## src/rtl/fpu_ss_pkg.sv

```systemverilog
// Result payload type shared by the FPU subsystem and the coprocessor tile.
package fpu_ss_pkg;

  localparam int X_ID_WIDTH = 4;
  localparam int X_RFW_WIDTH = 32;

  // Coprocessor result payload as seen on the struct side of the XIF
  typedef struct packed {
    logic [X_ID_WIDTH-1:0]  id;
    logic [X_RFW_WIDTH-1:0] data;
    logic [4:0]             rd;
    logic [1:0]             we;
    logic                   exc;
    logic [5:0]             exccode;
  } x_result_t;

endpackage

```

## src/rtl/xif_conv_pkg.sv

```systemverilog
// Shared arbitration types and sizing helpers for the XIF conversion blocks.
package xif_conv_pkg;

  typedef enum logic {ARB_RR, ARB_FIXED} arb_mode_e;

  // Width of an index into n channels; never narrower than one bit
  function automatic int idx_width(input int n);
    return (n > 1) ? $clog2(n) : 1;
  endfunction

endpackage

```

## src/rtl/xif_result_fifo.sv

```systemverilog
// Small synchronous FIFO holding coprocessor results; head entry is read
// combinationally from registered storage (no fall-through).
module xif_result_fifo #(
  parameter int  DEPTH  = 2,
  parameter type data_t = logic
) (
  input  logic                         clk,
  input  logic                         rst,
  input  logic                         push,
  input  logic                         pop,
  input  data_t                        wdata,
  output data_t                        rdata,
  output logic [$clog2(DEPTH+1)-1:0]   count,
  output logic                         full,
  output logic                         empty
);

  localparam int PW = (DEPTH > 1) ? $clog2(DEPTH) : 1;
  localparam int CW = $clog2(DEPTH + 1);

  data_t          mem [DEPTH];
  logic [PW-1:0]  wr_ptr_reg;
  logic [PW-1:0]  rd_ptr_reg;
  logic [CW-1:0]  count_reg;

  // Pointer advance with wrap at DEPTH-1 (DEPTH need not be a power of two)
  function automatic logic [PW-1:0] bump(input logic [PW-1:0] p);
    return (p == PW'(DEPTH - 1)) ? '0 : p + 1'b1;
  endfunction

  // Storage is written only; it carries no reset so it can map onto RAM
  always_ff @(posedge clk) begin
    if (push) mem[wr_ptr_reg] <= wdata;
  end

  // Pointers and occupancy; simultaneous push and pop leave count unchanged
  always_ff @(posedge clk or posedge rst) begin
    if (rst) begin
      wr_ptr_reg <= '0;
      rd_ptr_reg <= '0;
      count_reg  <= '0;
    end else begin
      if (push) wr_ptr_reg <= bump(wr_ptr_reg);
      if (pop)  rd_ptr_reg <= bump(rd_ptr_reg);
      if (push && !pop)      count_reg <= count_reg + 1'b1;
      else if (!push && pop) count_reg <= count_reg - 1'b1;
    end
  end

  assign rdata = mem[rd_ptr_reg];
  assign count = count_reg;
  assign full  = (count_reg == CW'(DEPTH));
  assign empty = (count_reg == '0);

  a_no_push_full : assert property (@(posedge clk) disable iff (rst) !(push && full))
    else $error("xif_result_fifo: push into full fifo");
  a_no_pop_empty : assert property (@(posedge clk) disable iff (rst) !(pop && empty))
    else $error("xif_result_fifo: pop from empty fifo");

endmodule

```

## src/rtl/xif_result_arbiter.sv

```systemverilog
// Merges N coprocessor result channels onto the single core result port.
// Each channel is buffered in its own FIFO; a round-robin or fixed-priority
// arbiter picks a non-empty FIFO and locks onto it while the core stalls.
module xif_result_arbiter
  import xif_conv_pkg::*;
#(
  parameter int        N_COPROC   = 2,
  parameter int        FIFO_DEPTH = 2,
  parameter arb_mode_e ARB_MODE   = ARB_RR,
  parameter type       result_t   = fpu_ss_pkg::x_result_t
) (
  input  logic                              clk_i,
  input  logic                              rst_i,
  input  logic    [N_COPROC-1:0]            x_result_valid_i,
  output logic    [N_COPROC-1:0]            x_result_ready_o,
  input  result_t [N_COPROC-1:0]            x_result_i,
  output logic                              x_result_valid_o,
  input  logic                              x_result_ready_i,
  output result_t                           x_result_o,
  output logic    [idx_width(N_COPROC)-1:0] grant_idx_o,
  output logic                              busy_o
);

  localparam int GW = idx_width(N_COPROC);
  localparam int CW = $clog2(FIFO_DEPTH + 1);

  logic [N_COPROC-1:0] push;
  logic [N_COPROC-1:0] pop;
  logic [N_COPROC-1:0] full;
  logic [N_COPROC-1:0] empty;
  logic [N_COPROC-1:0] req;
  logic [N_COPROC-1:0] occupied;
  result_t             head  [N_COPROC];
  logic [CW-1:0]       count [N_COPROC];

  logic [GW-1:0] cand;
  logic [GW-1:0] grant;
  logic [GW-1:0] rr_ptr_reg;
  logic [GW-1:0] lock_idx_reg;
  logic [GW-1:0] last_grant_reg;
  logic          lock_reg;
  logic          handshake;

  genvar gi;
  generate
    for (gi = 0; gi < N_COPROC; gi++) begin : g_chan
      // Ready depends on registered occupancy only, never on core ready
      assign x_result_ready_o[gi] = !full[gi];
      assign push[gi]             = x_result_valid_i[gi] && !full[gi];
      assign pop[gi]              = handshake && (grant == GW'(gi));
      assign req[gi]              = !empty[gi];
      assign occupied[gi]         = (count[gi] != '0);

      xif_result_fifo #(
        .DEPTH  (FIFO_DEPTH),
        .data_t (result_t)
      ) u_fifo (
        .clk   (clk_i),
        .rst   (rst_i),
        .push  (push[gi]),
        .pop   (pop[gi]),
        .wdata (x_result_i[gi]),
        .rdata (head[gi]),
        .count (count[gi]),
        .full  (full[gi]),
        .empty (empty[gi])
      );
    end
  endgenerate

  // Pick the next requester: first at/after rr pointer, or lowest index
  always_comb begin
    int   idx;
    logic found;
    cand  = '0;
    found = 1'b0;
    idx   = 0;
    for (int k = 0; k < N_COPROC; k++) begin
      if (ARB_MODE == ARB_RR) begin
        idx = int'(rr_ptr_reg) + k;
        if (idx >= N_COPROC) idx = idx - N_COPROC;
      end else begin
        idx = k;
      end
      if (!found && req[idx]) begin
        found = 1'b1;
        cand  = idx[GW-1:0];
      end
    end
  end

  // While the core stalls, the presented channel is frozen by the lock
  assign grant            = lock_reg ? lock_idx_reg : cand;
  assign x_result_valid_o = |req;
  assign handshake        = x_result_valid_o && x_result_ready_i;
  assign x_result_o       = x_result_valid_o ? head[grant] : '0;
  assign grant_idx_o      = x_result_valid_o ? grant : last_grant_reg;
  assign busy_o           = |occupied;

  // Arbiter state: rr pointer advances past the winner, lock holds a stalled grant
  always_ff @(posedge clk_i or posedge rst_i) begin
    if (rst_i) begin
      rr_ptr_reg     <= '0;
      lock_reg       <= 1'b0;
      lock_idx_reg   <= '0;
      last_grant_reg <= '0;
    end else begin
      if (x_result_valid_o) last_grant_reg <= grant;
      if (handshake) begin
        lock_reg <= 1'b0;
        if (ARB_MODE == ARB_RR)
          rr_ptr_reg <= (grant == GW'(N_COPROC - 1)) ? '0 : grant + 1'b1;
      end else if (x_result_valid_o) begin
        lock_reg     <= 1'b1;
        lock_idx_reg <= grant;
      end
    end
  end

  a_stable_stall : assert property (@(posedge clk_i) disable iff (rst_i)
    (x_result_valid_o && !x_result_ready_i) |=>
      (x_result_valid_o && $stable(x_result_o) && $stable(grant_idx_o)))
    else $error("xif_result_arbiter: output changed during stall");

endmodule

```

## config.mk

```make
export PLATFORM = asap7
export DESIGN_NAME = xif_result_arbiter
export DESIGN_NICKNAME = d
export VERILOG_FILES = /design/src/rtl/fpu_ss_pkg.sv /design/src/rtl/xif_conv_pkg.sv /design/src/rtl/xif_result_fifo.sv /design/src/rtl/xif_result_arbiter.sv
export SDC_FILE = /design/constraint.sdc
export NUM_CORES = 1
export LEC_CHECK = 0
export ABC_AREA = 1
export ABC_CLOCK_PERIOD_IN_PS = 285
export BUFFER_PORTS_ARGS = -buffer_cell BUFx2_ASAP7_75t_R
export CAP_MARGIN = 30
export CORE_ASPECT_RATIO = 1.25
export CORE_UTILIZATION = 58
export CORNER = TC
export DETAILED_ROUTE_END_ITERATION = 6
export PLACE_DENSITY = 0.82
export SETUP_SLACK_MARGIN = 15.0
export SLEW_MARGIN = 25
export SYNTH_ARGS = -nofsm -noshare
export SYNTH_HDL_FRONTEND = slang
export SYNTH_SLANG_ARGS = --single-unit
```

## constraint.sdc

```tcl
# times in ps, capacitances in fF
create_clock -name clk_i -period 285 [get_ports clk_i]
set_input_delay 14.25 -clock clk_i [delete_from_list [all_inputs] [get_ports clk_i]]
set_output_delay 14.25 -clock clk_i [all_outputs]
set_load 0.5 [all_outputs]
```

==> summary.json, run 1 <==
{
  "layout": {
    "flow.area_growth_from_synthesis_pct": 43.3,
    "largest_register_ff_count": 200,
    "diodes": 0,
    "finish.instance_area_um2": 208,
    "layout_utilization": 0.841,
    "post_route_cells_drive_above_1_share": 0.496,
    "layout.nets": 1884
  },
  "place": {
    "place_hpwl_mm": 1.89,
    "routability_cong": 0.568,
    "postPlaceCellArea_um2": 158,
    "portBuffers": 159,
    "detailedPlace.worstSlack_ps": 19.5
  },
  "global_route": {
    "grt_start_max_net_pins": 102,
    "global_route_wire_length_before_repair_mm": 5.21,
    "globalRouteOverflowTotal": 0,
    "grt_usage": 0.123,
    "grt_pass1_vias": 11100
  },
  "setup_path": {
    "critical_path.max_fanout": 67,
    "startpoint_type_of_the_worst_setup_path": "flop",
    "rr_worst_depth": 11,
    "critPathLaunch": "g_chan[0].u_fifo.rd_ptr_reg",
    "critical_path.reg2reg.startpoint": "g_chan[0].u_fifo.count[1]",
    "rrSetupSlack_ps": -13,
    "worstSetupEndpointType": "output port",
    "cp_data_required_time_ps": 271,
    "timing.setup.critical_path_class": "flop to output port",
    "crit-reg2reg-capture": "g_chan[0].u_fifo.mem[1][31]",
    "crit_arrival_ps": 351,
    "cp-endpoint": "x_result_o[24]"
  },
  "power": {
    "max-vdd-ir-drop_v": 0.0103,
    "total_power_uw": 6440,
    "comb_power_share": 0.574,
    "power.static_leakage_uw": 0.179,
    "register_share_of_total_power": 0.324,
    "switching_share": 0.373,
    "p_int_uw": 4040,
    "total_switching_power_uw": 2400,
    "clk_network_pwr_share": 0.102,
    "power-per-cell-area_mw_per_mm2": 31000
  },
  "floorplanning": {
    "core_um2": 247,
    "placementRows": 65,
    "initial_utilization": 0.587,
    "die_y_um": 19.7,
    "die_outline_area_um2": 318,
    "chipWidth_um": 16.2,
    "design.portCount": 160
  },
  "clock_network": {
    "clk_latency_ps": 97,
    "tritoncts_clock_tree": "built",
    "cts.htree.levels": 1,
    "clkSlewWorstSetupHoldPaths_ps": 16,
    "clk_path_buf_depth": 3,
    "cts_inserted_buffers": 24,
    "clock_tree_root_buffer_cell": "BUFx4_ASAP7_75t_R",
    "cts.sink_count": 212
  },
  "timing": {
    "unrepaired_setup_endpoints_after_global_routing": "true",
    "final.setup.worst_slack_ps": -79.9,
    "slew-limit-headroom": 0.605,
    "final_hold_viol_count": 0,
    "fmaxAchievable_mhz": 2740,
    "finalWorstPathRequiredPeriod_ps": 365,
    "min_period_over_period": 1.28,
    "worstMarginPinSlew_ps": 126,
    "drv_slew": 0,
    "setup_violations": 133,
    "setup_skew_ps": 9.03
  },
  "run_status": {
    "outcome": "complete, but fails checks",
    "violations": "negative setup slack"
  },
  "detailed_routing": {
    "routed_wire_length_per_instance_um": 2.07,
    "detail_route.first_pass.iterations": 4,
    "routed_via_density": 6.61,
    "routed_wirelength_mm": 3.98,
    "drt_first_iter_violations": 211,
    "drt.antenna.violating_nets": 0,
    "remaining_drc_errors": 0,
    "vias": 12700
  },
  "synth": {
    "synth_cell_area_um2": 145,
    "syn-instance-count": 1156,
    "number_of_storage_elements_in_the_synthesis_netlist": 212,
    "synth.avg_cell_area_um2": 0.126,
    "yosysUniqueCellTypes": 23,
    "yosys_warnings": 1,
    "ys_seq_area_frac": 0.433
  },
  "worst_hold_path": {
    "timing.hold.worst.start": "x_result_i[39]",
    "min-delay-path-class": "input port to flop"
  },
  "flow_run": {
    "max_cap_violations": 0
  }
}
## layout by cell type (no fill, tap or decap)
master / n
INVx5_ASAP7_75t_R: 1
XNOR2x2_ASAP7_75t_R: 6
XOR2x2_ASAP7_75t_R: 4
INVx2_ASAP7_75t_R: 1
NAND2x1_ASAP7_75t_R: 105
BUFx12_ASAP7_75t_R: 2
NOR2x1_ASAP7_75t_R: 152
BUFx2_ASAP7_75t_R: 552
DFFHQNx1_ASAP7_75t_R: 200
NOR2x2_ASAP7_75t_R: 57
OA21x2_ASAP7_75t_R: 100
AOI21x1_ASAP7_75t_R: 54
DFFASRHQNx1_ASAP7_75t_R: 12
BUFx8_ASAP7_75t_R: 23
BUFx10_ASAP7_75t_R: 4
NAND3x1_ASAP7_75t_R: 2
INVx1_ASAP7_75t_R: 106
AO21x1_ASAP7_75t_R: 254
OAI21x1_ASAP7_75t_R: 6
AND3x2_ASAP7_75t_R: 2
NAND3x2_ASAP7_75t_R: 2
NAND2x2_ASAP7_75t_R: 4
BUFx3_ASAP7_75t_R: 60
TIEHIx1_ASAP7_75t_R: 12
AND2x4_ASAP7_75t_R: 2
BUFx6f_ASAP7_75t_R: 34
INVx4_ASAP7_75t_R: 4
BUFx4_ASAP7_75t_R: 5
BUFx16f_ASAP7_75t_R: 2
BUFx4f_ASAP7_75t_R: 10
BUFx12f_ASAP7_75t_R: 15
## power groups by stage
stage / combinational [uW] / sequential (uW) / clock (uW)
5_1_grt: 3830 / 2110 / 684
6_report: 3700 / 2080 / 659
4_1_cts: 3230 / 2030 / 656
2_1_floorplan: 2450 / 2030 / 0
3_5_place_dp: 2960 / 2050 / 0
3_3_place_gp: 2940 / 2050 / 0
## kinds of logic after synthesis
group / synth area share
simple gates: 0.200
buf+inv: 0.0844
xor+xnor: 0.0110
flops: 0.433
compound gates: 0.271
other cells: 0.000301
## worst min path at each step
stage                                             end  depth (start not counted)
final                     g_chan[0].u_fifo.mem[1][39]                          6
after global routing      g_chan[0].u_fifo.mem[1][10]                          6
after CTS                 g_chan[1].u_fifo.mem[0][33]                          2
after detailed placement  g_chan[0].u_fifo.mem[0][43]                          2
after global placement    g_chan[0].u_fifo.mem[1][40]                          2
after floorplan             g_chan[0].u_fifo.count[0]                          1
## critical path, stage by stage (launching register included)
cell                     delay [ps]
DFFASRHQNx1_ASAP7_75t_R          64
BUFx12_ASAP7_75t_R               43
NAND2x1_ASAP7_75t_R              35
OA21x2_ASAP7_75t_R               27
AO21x1_ASAP7_75t_R               23
AOI21x1_ASAP7_75t_R              11
BUFx3_ASAP7_75t_R                20
## metal layers
metal	track usage	vias to the layer above	wire length [um]
M7	0	-	3
M6	0	2	0
M5	0.0262	2	150
M4	0.0282	156	422
M3	0.277	922	2180
M2	0.260	6685	1220
M1	-	4938	-
## area by class of cell
cell class	instances	area, um^2
multi-input combinational	750	73.8
sequential	212	62.9
timing repair buffer	667	56.5
fill	902	39.2
clock buffer	40	5.55
inverter	112	5.15
tap	130	3.79
tie	12	0.525
## synthesized netlist by cell type (all sizes together)
| cell | instances | area share |
|---|---|---|
| INV | 112 | 0.035 |
| OA21 | 100 | 0.070 |
| AOI21 | 54 | 0.043 |
| DFFASRHQN | 12 | 0.031 |
| NAND3 | 4 | 0.0044 |
| NOR2 | 208 | 0.13 |
| TIEHI | 1 | 0.00030 |
| BUF | 82 | 0.050 |
| NAND2 | 109 | 0.066 |
| XOR2 | 4 | 0.0044 |
| AND2 | 2 | 0.0020 |
| DFFHQN | 200 | 0.40 |
| AND3 | 2 | 0.0012 |
| XNOR2 | 6 | 0.0066 |
| AO21 | 254 | 0.15 |
| OAI21 | 6 | 0.0048 |
## through the flow
step	TNS, ps	instances	hold WS, ps
after floorplan	0	1167	17.9
after global placement	0	1407	40.3
after detailed placement	0	1407	40.7
after CTS	-3074	1760	-59.6
after global routing	-5065	1923	4.34
final	-4093	1923	6.81
## timing repair
item,in CTS,in global routing
resized for setup,62,147
hold endpoints to repair,223,88
endpoints found under the setup margin,59,157
setup buffers,11,23
pin swaps,15,34
gates cloned,7,19
hold buffers,295,122
No activity file was read; power rests on OpenSTA's default activity.
==> inputs of run 2 (changes only) <==
- ABC_CLOCK_PERIOD_IN_PS: 285 -> 370
- PLACE_DENSITY: 0.82 -> default
- PLACE_DENSITY_LB_ADDON: default -> 0.25
- clock period: 285 -> 370 ps (I/O delays scaled with it)
==> run 2 against run 1 <==
Compared with the run above: the run now ends clean; first-iteration DRC count increased by 17%; non-clock buffer count increased by 40; cell count increased by 2.3%; global-route usage decreased by 0.60 points; setup slack improved by 92 ps; critical endpoint is now x_result_o[17].
==> summary.json, run 2 (synthesized netlist as in run 1, its figures left out) <==
{
  "clock_network": {
    "clkSlewWorstSetupHoldPaths_ps": 17,
    "clk_path_buf_depth": 3,
    "cts.sink_count": 212,
    "tritoncts_clock_tree": "built",
    "clock_tree_root_buffer_cell": "BUFx4_ASAP7_75t_R",
    "clk_latency_ps": 95,
    "cts.htree.levels": 1,
    "cts_inserted_buffers": 25
  },
  "place": {
    "detailedPlace.worstSlack_ps": 60.2,
    "routability_cong": 0.567,
    "place_hpwl_mm": 1.83,
    "placed_cells": 1393,
    "portBuffers": 159
  },
  "setup_path": {
    "worstSetupEndpointType": "output port",
    "cp-endpoint": "x_result_o[17]",
    "cp_data_required_time_ps": 352,
    "critical_path.max_fanout": 25,
    "critical_path.reg2reg.startpoint": "g_chan[0].u_fifo.count[0]",
    "crit_arrival_ps": 340,
    "critPathLaunch": "g_chan[0].u_fifo.rd_ptr_reg",
    "timing.setup.critical_path_class": "flop to output port",
    "crit-reg2reg-capture": "g_chan[0].u_fifo.mem[1][24]",
    "critPathMaxStageDelay_ps": 69,
    "startpoint_type_of_the_worst_setup_path": "flop",
    "rrSetupSlack_ps": 36,
    "cell_by_cell_listing_of_the_critical_path": "BUFx6f -> BUFx4f -> NAND2x1 -> OA21x2 -> AO21x1 -> AOI21x1 -> BUFx2",
    "crit_slowest_cell": "DFFASRHQNx1_ASAP7_75t_R",
    "rr_worst_depth": 10
  },
  "floorplanning": {
    "initial_utilization": 0.587,
    "die_outline_area_um2": 318,
    "chipWidth_um": 16.2,
    "core_um2": 247,
    "design.portCount": 160,
    "placementRows": 65,
    "die_y_um": 19.7
  },
  "worst_hold_path": {
    "min-delay-path-class": "input port to flop",
    "holdPathStages": 5
  },
  "detailed_routing": {
    "routed_wirelength_mm": 3.68,
    "vias": 12500,
    "remaining_drc_errors": 0,
    "drt_first_iter_violations": 247,
    "detail_route.first_pass.iterations": 6,
    "drt.antenna.violating_nets": 0,
    "routed_via_density": 6.38,
    "routed_wire_length_per_instance_um": 1.87
  },
  "flow_run": {
    "max_cap_violations": 0
  },
  "layout": {
    "fin_cells": 1967,
    "layout.nets": 1924,
    "final_cell_mix": "672 x BUFx2_ASAP7_75t_R, 254 x AO21x1_ASAP7_75t_R, 205 x NOR2x1_ASAP7_75t_R",
    "flow.area_growth_from_synthesis_pct": 40.1,
    "leading_cell_type_in_the_layout_fill_and_taps_excluded": "BUFx2_ASAP7_75t_R",
    "post_route_cells_drive_above_1_share": 0.479,
    "diodes": 0,
    "largest_register_ff_count": 200
  },
  "global_route": {
    "globalRouteOverflowTotal": 0,
    "grt_start_max_net_pins": 100,
    "grt_usage": 0.117,
    "global_route_wire_length_before_repair_mm": 4.99,
    "grt_pass1_vias": 10800
  },
  "timing": {
    "final_hold_viol_count": 0,
    "slew-limit-headroom": 0.537,
    "unrepaired_setup_endpoints_after_global_routing": "true",
    "setup_skew_ps": 6.53,
    "worstMarginPinSlew_ps": 148,
    "drv_slew": 0,
    "fmaxAchievable_mhz": 2790,
    "min_period_over_period": 0.968,
    "finalWorstPathRequiredPeriod_ps": 358,
    "setup_total_negative_slack_ps": 0,
    "setup_violations": 0,
    "final.setup.worst_slack_ps": 11.7
  },
  "power": {
    "power.static_leakage_uw": 0.167,
    "total_power_uw": 4840,
    "max-vdd-ir-drop_v": 0.00785,
    "power-per-cell-area_mw_per_mm2": 23800
  },
  "run_status": {
    "outcome": "complete, no violations"
  }
}
## run 2: worst min-delay path by stage
| stage | start | endpoint | slack (ps) |
|---|---|---|---|
| detailed placement | x_result_i[87] | g_chan[1].u_fifo.mem[1][37] | 45 |
| global placement | x_result_i[95] | g_chan[1].u_fifo.mem[0][45] | 45 |
| CTS | x_result_i[21] | g_chan[0].u_fifo.mem[0][21] | -56 |
| finish | x_result_valid_i[1] | g_chan[1].u_fifo.wr_ptr_reg | 7 |
| global route | x_result_valid_i[1] | g_chan[1].u_fifo.wr_ptr_reg | 3 |
| floorplan | rst_i | g_chan[0].u_fifo.count[0] | 22 |
## run 2: area by class of cell
cell class                      count  area, um^2
Tap cell                          130        3.79
Fill cell                        1016        43.8
Clock inverter                      1       0.146
Inverter                          112        5.02
Clock buffer                       44        6.85
Sequential cell                   212        62.9
Timing Repair Buffer              707        53.8
Multi-Input combinational cell    749        70.5
Tie cell                           12       0.525
## run 2: metrics by stage
stage / area, um^2 / hold WS [ps] / util
after global routing: 204 / 2.82 / 0.823
after global placement: 156 / 44.7 / 0.631
after floorplan: 146 / 22.1 / -
final: 204 / 7.32 / 0.823
after detailed placement: 156 / 45.0 / 0.631
after CTS: 186 / -56.4 / 0.750
## run 2: what timing repair did
action | in CTS | in global routing
setup buffers | 7 | 7
cloned | 1 | 4
hold buffers | 291 | 219
hold endpoints to repair | 222 | 132
pin swaps | 1 | 1
setup endpoints to repair | 51 | 51
resized for setup | 20 | 27
## run 2: worst max-delay path: cells and delay by family, from the launching register on
family | cells | cell delay, ps
and+or+nand+nor | 1 | 24
DFF | 1 | 69
buffers and inverters | 3 | 89
AOI/OAI and AO/OA | 3 | 57
## run 2: where the power goes
part	total (uW)	internal (uW)	switching [uW]
sequential	1570	1320	251
combinational	2670	1410	1270
clock	598	348	250
## run 2: layer usage
| metal | up-vias | global-route usage | routed length (um) |
|---|---|---|---|
| M6 | 0 | 0 | 0 |
| M2 | 6616 | 0.241 | 1150 |
| M3 | 769 | 0.263 | 2040 |
| M5 | 0 | 0.0320 | 126 |
| M7 | - | 0 | 0 |
| M1 | 5023 | - | - |
| M4 | 138 | 0.0277 | 361 |
==> inputs of run 3 (changes only) <==
- PLACE_DENSITY: default -> 0.86
- PLACE_DENSITY_LB_ADDON: 0.25 -> default
==> run 3 against run 2 <==
Compared with the run above: combinational power rose by 2%; critical path depth down 1; via count rose by 2.5%; power barely moved; non-clock buffer count increased by 8; clock power down 11%; worst hold slack got worse by 3.6 ps; die area is the same; critical path type unchanged; critical endpoint is now x_result_o[16]; largest power group unchanged.
==> summary.json, run 3 (synthesized netlist as in run 1, its figures left out) <==
{
  "detailed_routing": {
    "routed_via_density": 6.52,
    "routed_wirelength_mm": 4.00,
    "routed_wire_length_per_instance_um": 2.03,
    "remaining_drc_errors": 0,
    "vias": 12900,
    "drt.antenna.violating_nets": 0,
    "detail_route.first_pass.iterations": 6,
    "drt_first_iter_violations": 254
  },
  "layout": {
    "layout_utilization": 0.821,
    "leading_cell_type_in_the_layout_fill_and_taps_excluded": "BUFx2_ASAP7_75t_R",
    "regArea_um2": 62.9,
    "diodes": 0,
    "total_area_of_multi_input_combinational_cells_um2": 70.1,
    "fillerInstances": 938,
    "flow.area_growth_from_synthesis_pct": 39.8,
    "final_cell_mix": "677 x BUFx2_ASAP7_75t_R, 254 x AO21x1_ASAP7_75t_R, 206 x NOR2x1_ASAP7_75t_R",
    "post_route_cells_drive_above_1_share": 0.477,
    "finish.instance_area_um2": 203,
    "largest_register_ff_count": 200,
    "layout.nets": 1931
  },
  "clock_network": {
    "tritoncts_clock_tree": "built",
    "clock_tree_root_buffer_cell": "BUFx4_ASAP7_75t_R",
    "clk_path_buf_depth": 3,
    "cts.sink_count": 212,
    "clkSlewWorstSetupHoldPaths_ps": 16,
    "cts.htree.levels": 1,
    "clk_latency_ps": 94,
    "cts_inserted_buffers": 24
  },
  "floorplanning": {
    "placementRows": 65,
    "design.portCount": 160,
    "die_outline_area_um2": 318,
    "initial_utilization": 0.587,
    "chipWidth_um": 16.2,
    "core_um2": 247,
    "die_y_um": 19.7
  },
  "timing": {
    "unrepaired_setup_endpoints_after_global_routing": "true",
    "slew-limit-headroom": 0.537,
    "final_hold_viol_count": 0,
    "setup_total_negative_slack_ps": 0,
    "worstMarginPinSlew_ps": 148,
    "min_period_over_period": 0.966,
    "drv_slew": 0,
    "hold_slack_ps": 3.71,
    "final.setup.worst_slack_ps": 12.5,
    "fmaxAchievable_mhz": 2800,
    "setup_violations": 0,
    "finalWorstPathRequiredPeriod_ps": 357,
    "setup_skew_ps": 6.70
  },
  "setup_path": {
    "critical_path_buf_inv_count": 2,
    "critical_path.top_delay_family": "flip-flops",
    "worstSetupEndpointType": "output port",
    "critPathMaxStageDelay_ps": 66,
    "crit_slowest_cell": "DFFASRHQNx1_ASAP7_75t_R",
    "cell_by_cell_listing_of_the_critical_path": "NAND2x1 -> NOR2x1 -> BUFx6f -> AO21x1 -> AOI21x1 -> BUFx2",
    "timing.setup.critical_path_class": "flop to output port",
    "critical_path.max_fanout": 25,
    "cp_data_required_time_ps": 352,
    "crit_arrival_ps": 339,
    "startpoint_type_of_the_worst_setup_path": "flop"
  },
  "power": {
    "max-vdd-ir-drop_v": 0.00799,
    "comb_power_share": 0.564,
    "register_share_of_total_power": 0.325,
    "p_int_uw": 3050,
    "total_switching_power_uw": 1790,
    "power.static_leakage_uw": 0.167,
    "power-per-cell-area_mw_per_mm2": 23800,
    "switching_share": 0.371,
    "clk_network_pwr_share": 0.110
  },
  "global_route": {
    "grt_pass1_vias": 11100,
    "grt_usage": 0.123,
    "globalRouteOverflowTotal": 0,
    "global_route_wire_length_before_repair_mm": 5.19,
    "grt_start_max_net_pins": 67
  },
  "place": {
    "postPlaceCellArea_um2": 156,
    "portBuffers": 159,
    "place_hpwl_mm": 1.91,
    "routability_cong": 0.551,
    "detailedPlace.worstSlack_ps": 64.6
  },
  "flow_run": {
    "max_cap_violations": 0
  },
  "run_status": {
    "outcome": "complete, no violations"
  },
  "worst_hold_path": {
    "min-delay-path-class": "input port to flop"
  }
}
==> run 3: cell count changes in the layout (fill, tap and decap cells not counted), moves of 2 or more <==
| cell | previous run | this run |
|---|---|---|
| NAND2x1_ASAP7_75t_R | 101 | 107 |
| BUFx2_ASAP7_75t_R | 672 | 677 |
| BUFx6f_ASAP7_75t_R | 10 | 19 |
| BUFx12f_ASAP7_75t_R | 0 | 2 |
| BUFx3_ASAP7_75t_R | 16 | 18 |
| BUFx4f_ASAP7_75t_R | 14 | 11 |
| BUFx10_ASAP7_75t_R | 11 | 4 |
| NAND2x2_ASAP7_75t_R | 8 | 2 |
==> run 3: final cells by class <==
type	instances	share of cell area
Inverter	112	0.0248
Clock buffer	42	0.0298
Tie cell	12	0.00259
Tap cell	130	0.0187
Multi-Input combinational cell	749	0.345
Timing Repair Buffer	715	0.269
Sequential cell	212	0.310
==> run 3: what timing repair did <==
item,4_1_cts,5_1_grt
gates cloned,3,4
hold endpoints to repair,223,121
gates resized for setup,15,31
hold buffers,291,221
setup buffers,6,10
pin swaps,1,6
setup endpoints to repair,53,51
==> run 3: power by group through the flow <==
stage	Sequential (uW)	Combinational, uW	Clock (uW)
after floorplan	1560	1880	0
after global placement	1580	2200	0
after detailed placement	1590	2220	0
after CTS	1560	2450	530
after global routing	1590	2840	554
final	1570	2730	535
==> run 3: worst min-delay path, delay by kind of cell <==
| family | cells | cell delay (ps) |
|---|---|---|
| AOI/OAI and AO/OA | 1 | 21 |
| buffers and inverters | 4 | 71 |
==> run 3: through the flow <==
step / std cells / power, uW
global placement: 1395 / 3790
detailed placement: 1395 / 3810
CTS: 1737 / 4540
global route: 1972 / 4980
finish: 1972 / 4840
floorplan: 1167 / 3450
==> run 3: path summary, 6_finish.rpt <==
path	from	endpoint	slack, ps	cells past startpoint
min reg2reg	g_chan[1].u_fifo.mem[1][1]	g_chan[1].u_fifo.mem[1][1]	72	2
max reg2reg	g_chan[1].u_fifo.count[1]	g_chan[1].u_fifo.mem[0][36]	43	9
max in group asynchronous	rst_i	g_chan[1].u_fifo.wr_ptr_reg	326	7
min in group asynchronous	rst_i	last_grant_reg	18	7
max	g_chan[0].u_fifo.count[0]	x_result_o[16]	13	6
min	x_result_i[53]	g_chan[1].u_fifo.mem[1][3]	4	5
==> run 3: per-layer routing <==
layer | vias up | global-route usage | wire length (um)
M2 | 6669 | 0.249 | 1160
M6 | 0 | 0 | 0
M4 | 185 | 0.0268 | 411
M5 | 0 | 0.0291 | 209
M7 | - | 0 | 0
M3 | 970 | 0.288 | 2220
M1 | 5035 | - | -
